File: src/rtl/ahb_sd_dma_regs_pkg.sv
// Shared definitions for the AHB SD/DMA register block: register indices, bit positions, FSM states.
// Also holds the byte-lane helper functions used by the bus phase logic and the register file.
package ahb_sd_dma_regs_pkg;

  localparam int IDX_SD_RADDR  = 0;
  localparam int IDX_SEC_CNT   = 1;
  localparam int IDX_DMA_WADDR = 2;
  localparam int IDX_CTRL      = 3;
  localparam int IDX_STATUS    = 4;

  localparam int CTRL_START = 0;
  localparam int CTRL_IE    = 1;
  localparam int STAT_BUSY  = 0;
  localparam int STAT_DONE  = 1;
  localparam int STAT_ERR   = 2;

  localparam logic [1:0] HTRANS_NONSEQ = 2'b10;
  localparam logic [1:0] HTRANS_SEQ    = 2'b11;

  typedef enum logic [1:0] {
    ST_IDLE = 2'd0,
    ST_REQ  = 2'd1,
    ST_GAP  = 2'd2
  } sd_state_e;

  function automatic logic [3:0] lane_strb(input logic [2:0] size, input logic [1:0] a);
    logic [3:0] s;
    case (size)
      3'd0:    s = 4'b0001 << a;
      3'd1:    s = a[1] ? 4'b1100 : 4'b0011;
      default: s = 4'b1111;
    endcase
    return s;
  endfunction

  function automatic logic [31:0] merge_lanes(input logic [31:0] old_val, input logic [31:0] wdata,
                                              input logic [3:0] strb);
    logic [31:0] r;
    for (int i = 0; i < 4; i++)
      r[8*i +: 8] = strb[i] ? wdata[8*i +: 8] : old_val[8*i +: 8];
    return r;
  endfunction

endpackage

File: src/rtl/ahb_lite_slv_phase.sv
// AHB-lite address-phase capture, byte-lane strobes and hreadyout generation.
// With AHB_SD_WAIT_EN defined every accepted transfer gets exactly one wait state.
module ahb_lite_slv_phase
  import ahb_sd_dma_regs_pkg::*;
#(
  parameter int ADDR_W = 8
) (
  input  logic              clk,
  input  logic              rst,
  input  logic              hsel,
  input  logic [31:0]       haddr,
  input  logic [1:0]        htrans,
  input  logic              hwrite,
  input  logic [2:0]        hsize,
  input  logic              hready,
  output logic              dp_active,
  output logic              dp_write,
  output logic [ADDR_W-3:0] dp_word,
  output logic [3:0]        dp_strb,
  output logic              hreadyout
);

  logic accept;
  logic act;
  logic wt;
  logic unused_bits;

  assign accept      = hsel & hready & ((htrans == HTRANS_NONSEQ) | (htrans == HTRANS_SEQ));
  assign unused_bits = &{1'b0, haddr[31:ADDR_W]};

  // act marks a data phase in progress; wt marks its leading wait cycle
  always_ff @(posedge clk) begin
    if (rst) begin
      act      <= 1'b0;
      wt       <= 1'b0;
      dp_write <= 1'b0;
      dp_word  <= '0;
      dp_strb  <= '0;
    end else begin
`ifdef AHB_SD_WAIT_EN
      if (act && wt) begin
        wt <= 1'b0;
      end else begin
        act <= accept;
        wt  <= accept;
      end
`else
      act <= accept;
      wt  <= 1'b0;
`endif
      if (accept && !(act && wt)) begin
        dp_write <= hwrite;
        dp_word  <= haddr[ADDR_W-1:2];
        dp_strb  <= lane_strb(hsize, haddr[1:0]);
      end
    end
  end

  assign dp_active = act & ~wt;
  assign hreadyout = ~(act & wt);

endmodule

File: src/rtl/ahb_sd_dma_regs.sv
// AHB-lite register block for SD read requests and DMA destination, with done interrupt.
// Optional AHB_SD_WAIT_EN adds one wait state per transfer (handled in ahb_lite_slv_phase).
module ahb_sd_dma_regs
  import ahb_sd_dma_regs_pkg::*;
#(
  parameter int ADDR_W   = 8,
  parameter int SECCNT_W = 16
) (
  input  logic                clk,
  input  logic                rst,
  input  logic                hsel,
  input  logic [31:0]         haddr,
  input  logic [1:0]          htrans,
  input  logic                hwrite,
  input  logic [2:0]          hsize,
  input  logic [31:0]         hwdata,
  input  logic                hready,
  output logic [31:0]         hrdata,
  output logic                hreadyout,
  input  logic                sd_done,
  output logic [31:0]         sd_raddr,
  output logic [SECCNT_W-1:0] sd_sec_cnt,
  output logic [31:0]         dma_waddr,
  output logic                sd_read,
  output logic                irq
);

  logic              dp_active;
  logic              dp_write;
  logic [ADDR_W-3:0] dp_word;
  logic [3:0]        dp_strb;

  ahb_lite_slv_phase #(.ADDR_W(ADDR_W)) u_phase (
    .clk       (clk),
    .rst       (rst),
    .hsel      (hsel),
    .haddr     (haddr),
    .htrans    (htrans),
    .hwrite    (hwrite),
    .hsize     (hsize),
    .hready    (hready),
    .dp_active (dp_active),
    .dp_write  (dp_write),
    .dp_word   (dp_word),
    .dp_strb   (dp_strb),
    .hreadyout (hreadyout)
  );

  sd_state_e   state;
  sd_state_e   state_nxt;
  logic        ie;
  logic        done;
  logic        err;
  logic        wr, rd, busy;
  logic        sel_raddr, sel_seccnt, sel_waddr, sel_ctrl, sel_status;
  logic        start_req, cfg_wr, err_set, done_set, w1c;
  logic [31:0] sec_merge;
  logic        unused_bits;

  assign wr         = dp_active & dp_write;
  assign rd         = dp_active & ~dp_write;
  assign busy       = (state != ST_IDLE);
  assign sel_raddr  = (dp_word == (ADDR_W-2)'(IDX_SD_RADDR));
  assign sel_seccnt = (dp_word == (ADDR_W-2)'(IDX_SEC_CNT));
  assign sel_waddr  = (dp_word == (ADDR_W-2)'(IDX_DMA_WADDR));
  assign sel_ctrl   = (dp_word == (ADDR_W-2)'(IDX_CTRL));
  assign sel_status = (dp_word == (ADDR_W-2)'(IDX_STATUS));

  assign start_req  = wr & sel_ctrl & dp_strb[0] & hwdata[CTRL_START];
  assign cfg_wr     = wr & (sel_raddr | sel_seccnt | sel_waddr);
  assign err_set    = (start_req & (busy | (sd_sec_cnt == '0))) | (cfg_wr & busy);
  assign done_set   = (state == ST_REQ) & sd_done;
  assign w1c        = wr & sel_status & dp_strb[0];
  assign sec_merge  = merge_lanes(32'(sd_sec_cnt), hwdata, dp_strb);
  assign unused_bits = &{1'b0, sec_merge[31:SECCNT_W]};

  always_ff @(posedge clk) begin
    if (rst) state <= ST_IDLE;
    else     state <= state_nxt;
  end

  // GAP holds sd_read low for one cycle so every start produces a fresh rising edge
  always_comb begin
    state_nxt = state;
    case (state)
      ST_IDLE: if (start_req && (sd_sec_cnt != '0)) state_nxt = ST_REQ;
      ST_REQ:  if (sd_done) state_nxt = ST_GAP;
      ST_GAP:  state_nxt = ST_IDLE;
      default: state_nxt = ST_IDLE;
    endcase
  end

  always_ff @(posedge clk) begin
    if (rst) begin
      sd_raddr   <= '0;
      sd_sec_cnt <= '0;
      dma_waddr  <= '0;
      ie         <= 1'b0;
      done       <= 1'b0;
      err        <= 1'b0;
    end else begin
      if (cfg_wr && !busy) begin
        if (sel_raddr)  sd_raddr   <= merge_lanes(sd_raddr, hwdata, dp_strb);
        if (sel_seccnt) sd_sec_cnt <= sec_merge[SECCNT_W-1:0];
        if (sel_waddr)  dma_waddr  <= merge_lanes(dma_waddr, hwdata, dp_strb) & ~32'h3;
      end
      if (wr && sel_ctrl && dp_strb[0]) ie <= hwdata[CTRL_IE];
      // a completion arriving with the W1C keeps DONE set
      if (done_set)                         done <= 1'b1;
      else if (w1c && hwdata[STAT_DONE])    done <= 1'b0;
      if (err_set)                          err  <= 1'b1;
      else if (w1c && hwdata[STAT_ERR])     err  <= 1'b0;
    end
  end

  always_comb begin
    hrdata = '0;
    if (rd) begin
      if (sel_raddr)       hrdata = sd_raddr;
      else if (sel_seccnt) hrdata = 32'(sd_sec_cnt);
      else if (sel_waddr)  hrdata = dma_waddr;
      else if (sel_ctrl)   hrdata = {30'd0, ie, 1'b0};
      else if (sel_status) hrdata = {29'd0, err, done, busy};
    end
  end

  assign sd_read = (state == ST_REQ);
  assign irq     = done & ie;

endmodule
File: config.mk
export PLATFORM = asap7
export DESIGN_NAME = ahb_sd_dma_regs
export DESIGN_NICKNAME = d
export VERILOG_FILES = /design/src/rtl/ahb_sd_dma_regs_pkg.sv /design/src/rtl/ahb_lite_slv_phase.sv /design/src/rtl/ahb_sd_dma_regs.sv
export SDC_FILE = /design/constraint.sdc
export NUM_CORES = 1
export LEC_CHECK = 0
export BUFFER_PORTS_ARGS = -buffer_cell BUFx2_ASAP7_75t_R
export CORE_MARGIN = 0.5
export CORE_UTILIZATION = 43
export CORNER = TC
export CTS_CLUSTER_DIAMETER = 10
export CTS_CLUSTER_SIZE = 12
export DETAILED_ROUTE_END_ITERATION = 10
export HOLD_SLACK_MARGIN = 12.0
export PLACE_DENSITY = 0.71
export SLEW_MARGIN = 20
export SYNTH_ARGS = -nofsm -noshare
export SYNTH_HDL_FRONTEND = slang
export SYNTH_SLANG_ARGS = --single-unit
File: constraint.sdc
# times in ps, capacitances in fF
create_clock -name clk -period 340 [get_ports clk]
set_input_delay 68 -clock clk [delete_from_list [all_inputs] [get_ports clk]]
set_output_delay 68 -clock clk [all_outputs]
set_load 5 [all_outputs]
==> flow_summary.ini, run 1 <==
[clock_network]
clockBufferDepth = 2
cts_buffers = 9
cts_sinks = 95
ctsHoldBuffers = 0
tritoncts = built
cts_htree_levels = 3
cts_root_buffer = BUFx4
clock_latency_ps = 66
clkTransAtPathRegs_ps = 27

[synthesis]
yosys.area.top_type = DFFHQNx1
synth.distinct_cells = 34
postSynth.asyncResetShare_pct = 0
synth_seq_cells = 95
yosys-top-cells-count = 95 x DFFHQNx1, 93 x INVx1, 85 x OA211x2, 84 x AO21x1, 27 x BUFx2
yosysSeqAreaShare_pct = 40.3
yosysMostFrequentCell = DFFHQNx1
synth_top_area_share_pct = 40.3
synthCells = 540
synth_area_um2 = 68.7
yosys-top-cells-area = DFFHQNx1 40%, OA211x2 14%, AO21x1 11%
ys.flop_type = DFFHQNx1
ys_warn_count = 1
syn_area_per_cell_um2 = 0.127

[routing]
wl_per_cell_um = 2.16
wirelength_um = 1770
drc = 0
firstDrtPassIters = 4
via_count = 5968
drtIter0Drc = 117
antenna_left = 0
vias_per_cell = 7.28

[cells_and_area]
multiInputGateArea_um2 = 33.5
nFillCells = 879
drive_gt1_share_pct = 51.0
antenna_cells = 0
register_area_um2 = 27.7
postLayoutCoreUtil_pct = 56.7
fin_area_um2 = 88.6
syn2layout_area_growth_pct = 29.0
layout.nets = 798

[global_route]
groute.usage.overall_pct = 11.6
overflow = 0
grt_pass1_vias = 5650
grt_pass1_wl_um = 2700
grt_start_max_net_pins = 41

[setup_path]
cp_cell_sequence = NAND3x1 -> BUFx3 -> OR3x1 -> BUFx6f -> OA222x2 -> NOR2x1 -> BUFx3
r2r_start = u_phase.dp_word[5]
critPathCapture = hrdata[15]
slowest_delay_ps = 69
crit_path_end_kind = output pin
rrSetupSlack_ps = 7
worstReg2RegEnd = sd_raddr[9]
worstPathArrival_ps = 314
start_kind = flip-flop
required_ps = 272
worst_path_most_repeated_cell = BUFx3
cp_max_fo = 13
reg2reg_depth = 10
crit_start = u_phase.dp_word[4]
worstSetupPathType = reg2out
cp_slowest_cell = DFFHQNx1

[sta]
hold_viol = 0
fin_crit_ps = 382
setup_viol = 32
worst_pin_slew_ps = 151
drv_slew = 0
rsz0062_at_grt = true
period_share_pct = 112
hold-worst-slack_ps = 19.8
worst_slack_ps = -42.1
slew_headroom_pct = 52.8
fmax_ghz = 2.62
skew_ps = 4.30

[place]
place_congestion = 0.570
post-dp-hpwl_um = 1250
placed_cell_area_um2 = 82.3
pre_cts_ws_ps = 6.12
io_buffer_count = 161

[pwr]
power_density_nw_per_um2 = 6890
switchingPower_uw = 157
intPower_uw = 453
ir_drop_v = 0.00222
sw_frac_of_total_pct = 25.7
pwr-share-seq_pct = 54.6
power.leakage_uw = 0.102
combPwrFrac_pct = 12.4
clkPwrFrac_pct = 33.0

[flow_run]
cap_violations = 0

[run_status]
status = finished with violations
violations = setup timing

[die]
die_h_um = 13.6
core_area_um2 = 156
fp-row-count = 46
start_util_pct = 44.0
die_w_um = 13.6
io_pins = 190
dieArea_um2 = 186

[min_path]
hold_class = in2reg
power groups by stage:
stage	clock network [uW]	registers [uW]	logic, uW
finish	201	333	75.8
floorplan	0	348	44.7
CTS	202	333	74.3
global placement	0	348	62.7
global route	213	333	79.0
detailed placement	0	348	63.5
area by class of cell:
| type | instances | area share (%) |
|---|---|---|
| tie | 3 | 0.148 |
| timing repair buffer | 210 | 20.9 |
| sequential | 95 | 31.3 |
| clock inverter | 1 | 0.0823 |
| clock buffer | 15 | 1.97 |
| inverter | 95 | 4.74 |
| multi-input combinational | 309 | 37.8 |
| tap | 92 | 3.03 |
critical path: cells and delay by family, from the launching register on:
family	cells	cell delay [ps]
AND/OR/NAND/NOR	3	60
AO/OA/AOI/OAI	1	39
flip-flops	1	69
buffers and inverters	3	74
metal layers:
metal | vias to the layer above | part of all wire (%) | wire (um) | GRT usage [%]
M3 | 438 | 49 | 872 | 23.7
M4 | 123 | 9.4 | 167 | 2.54
M7 | - | 0 | 0 | 0
M2 | 3119 | 37 | 649 | 25.8
M5 | 0 | 4.6 | 82 | 4.20
M6 | 0 | 0 | 0 | 0
M1 | 2288 | - | - | -
what timing repair did:
item / 4_1_cts / 5_1_grt
endpoints found under the hold margin: 0 / 0
endpoints found under the setup margin: 32 / 58
cloned: 2 / 1
pin swaps: 8 / 9
resized for setup: 83 / 7
setup buffers: 16 / 4
logic make-up after synthesis:
logic type,after synthesis,share of synthesized area [%]
other,2,0.127
flip-flops,95,40.3
buffers and inverters,134,11.2
AND/OR/NAND/NOR,96,14.4
AO/OA/AOI/OAI,213,34.0
state kept, by name (all words and copies together) (netlist names):
register / cells
sd_raddr: 32
dma_waddr: 30
sd_sec_cnt: 16
u_phase.dp_word: 6
u_phase.dp_strb: 4
state: 2
done: 1
err: 1
ie: 1
u_phase.act: 1
u_phase.dp_write: 1
worst min path at each step:
| stage | end | start | slack [ps] | cells after the start |
|---|---|---|---|---|
| after floorplan | err | err | 70 | 2 |
| after global placement | err | err | 73 | 2 |
| after detailed placement | err | err | 74 | 2 |
| after CTS | state[1] | sd_done | 18 | 2 |
| after global routing | state[1] | sd_done | 15 | 2 |
| final | state[1] | sd_done | 20 | 2 |
per-stage QoR:
| step | TNS (ps) | cells | total power (uW) |
|---|---|---|---|
| 2_1_floorplan | 0 | 541 | 392 |
| 3_3_place_gp | 0 | 781 | 411 |
| 3_5_place_dp | 0 | 781 | 412 |
| 4_1_cts | -1254 | 815 | 609 |
| 5_1_grt | -1609 | 820 | 626 |
| 6_report | -1238 | 820 | 611 |
layout by cell type (no fill, tap or decap), drive strengths merged, types with 14 or more instances in the layout:
| cell type | n |
|---|---|
| INV | 96 |
| AO32 | 16 |
| OA211 | 85 |
| AO21 | 84 |
| OA222 | 14 |
| AND2 | 20 |
| NOR2 | 22 |
| DFFHQN | 95 |
| BUF | 225 |
| NAND2 | 25 |
(Power assumes the default switching activity.)
==> run 2, diff against run 1 <==
- SETUP_SLACK_MARGIN: not set -> 50.0
==> run 2 against run 1 <==
Net effect: the run still ends with setup timing unresolved; via count is 2.4% higher; sequential cell count unchanged; final area increased by 0.63%.
==> flow_summary.ini, run 2 (same netlist as run 1, synthesis figures left out) <==
[cells_and_area]
layout.nets = 795
mostFrequentLayoutCells = 148 x BUFx2, 93 x DFFHQNx1, 92 x INVx1
drive_gt1_share_pct = 52.3
top_regs = sd_raddr x32, dma_waddr x30, sd_sec_cnt x16
antenna_cells = 0
top_register = sd_raddr
fin_area_um2 = 89.2
largest_reg_flops = 32
nFillCells = 819
syn2layout_area_growth_pct = 29.8
final_common_cell = BUFx2

[setup_path]
required_ps = 272
cp_slowest_cell = DFFHQNx1
crit_path_end_kind = output pin
worstSetupPathType = reg2out
reg2reg_depth = 7
cp_max_fo = 9
worstPathArrival_ps = 321
cp_cell_sequence = BUFx3 -> NAND3x2 -> OR4x2 -> BUFx6f -> OA222x2 -> NOR2x1 -> BUFx3
start_kind = flip-flop
slowest_delay_ps = 63
worst_path_most_repeated_cell = BUFx3

[place]
place_congestion = 0.560
io_buffer_count = 161
pre_cts_ws_ps = 0.827
placed_cell_area_um2 = 83.7
post-dp-hpwl_um = 1240

[sta]
tns_ps = -1188
worst_slack_ps = -49.2
worst_pin_slew_ps = 151
slew_headroom_pct = 52.8
setup_viol = 32
drv_slew = 0
fin_crit_ps = 389
hold_viol = 0
rsz0062_at_grt = true
period_share_pct = 114
fmax_ghz = 2.57
skew_ps = 5.48

[routing]
via_count = 6112
antenna_left = 0
wl_per_cell_um = 2.22
drc = 0
drtIter0Drc = 198
wirelength_um = 1810
firstDrtPassIters = 4
vias_per_cell = 7.49

[pwr]
pwr-share-seq_pct = 53.8
intPower_uw = 460
clkPwrFrac_pct = 33.9
switchingPower_uw = 159
power.leakage_uw = 0.100
combPwrFrac_pct = 12.3
sw_frac_of_total_pct = 25.7
ir_drop_v = 0.00235
power_density_nw_per_um2 = 6940

[run_status]
status = finished with violations
violations = setup timing

[die]
fp-row-count = 46
core_area_um2 = 156
io_pins = 190
start_util_pct = 44.0
die_h_um = 13.6
dieArea_um2 = 186
die_w_um = 13.6

[clock_network]
tritoncts = built
clockBufferDepth = 2
clkTransAtPathRegs_ps = 28
clock_latency_ps = 66
cts_htree_levels = 3
cts_root_buffer = BUFx4
cts_sinks = 95
cts_buffers = 9

[flow_run]
cap_violations = 0

[global_route]
overflow = 0
grt_pass1_wl_um = 2780
grt_pass1_vias = 5718
grt_start_max_net_pins = 47
groute.usage.overall_pct = 12.0

[min_path]
hold_class = in2reg
min_path_cells = 2
run 2: metrics by stage:
| stage | hold slack [ps] | std cells | util, % | total power [uW] |
|---|---|---|---|---|
| 6_report | 17.4 | 816 | 57.1 | 619 |
| 5_1_grt | 12.3 | 816 | 57.1 | 633 |
| 4_1_cts | 16.0 | 815 | 57.0 | 620 |
| 3_5_place_dp | 73.8 | 778 | 53.6 | 412 |
| 3_3_place_gp | 73.6 | 778 | 53.6 | 411 |
| 2_1_floorplan | 69.7 | 541 | - | 397 |
run 2: final timing paths:
check | from | to | slack, ps
worst max-delay path | u_phase.dp_word[2] | hrdata[5] | -49
worst min-delay path | sd_done | state[1] | 17
worst max register to register | u_phase.dp_word[4] | sd_raddr[22] | 11
worst min register to register | u_phase.dp_strb[2] | u_phase.dp_strb[2] | 72
run 2: metal layers:
metal	GRT usage, %	up-vias	wire length (um)
M7	0.0631	-	0
M1	-	2290	-
M4	2.37	119	183
M3	24.1	468	875
M5	4.72	0	92
M2	27.0	3235	661
M6	0	0	0
run 2: layout make-up:
class,instances,area [um2],area share [%]
multi-input combinational,312,35.5,39.8
sequential,95,27.7,31.1
timing repair buffer,204,17.1,19.1
inverter,95,4.20,4.71
tap,92,2.68,3.01
clock buffer,14,1.78,1.99
tie,3,0.131,0.147
clock inverter,1,0.102,0.114
run 2: power groups by stage:
stage	combinational, uW	sequential [uW]	clock (uW)
CTS	75.2	333	212
detailed placement	63.9	348	0
global route	79.3	333	221
global placement	63.4	348	0
finish	76.1	333	210
floorplan	48.9	348	0
run 2: what timing repair did:
action | in CTS | in global routing
hold buffers | 0 | 0
gates resized for setup | 53 | 1
gates cloned | 4 | 0
setup buffers | 18 | 1
setup endpoints to repair | 110 | 110
pin swaps | 14 | 3
run 2: worst max-delay path: cells and delay by family (launching register included):
kind                   cells  cell delay [ps]
AOI/OAI and AO/OA          1               31
and+or+nand+nor            3               76
DFF                        1               63
buffers and inverters      3               82
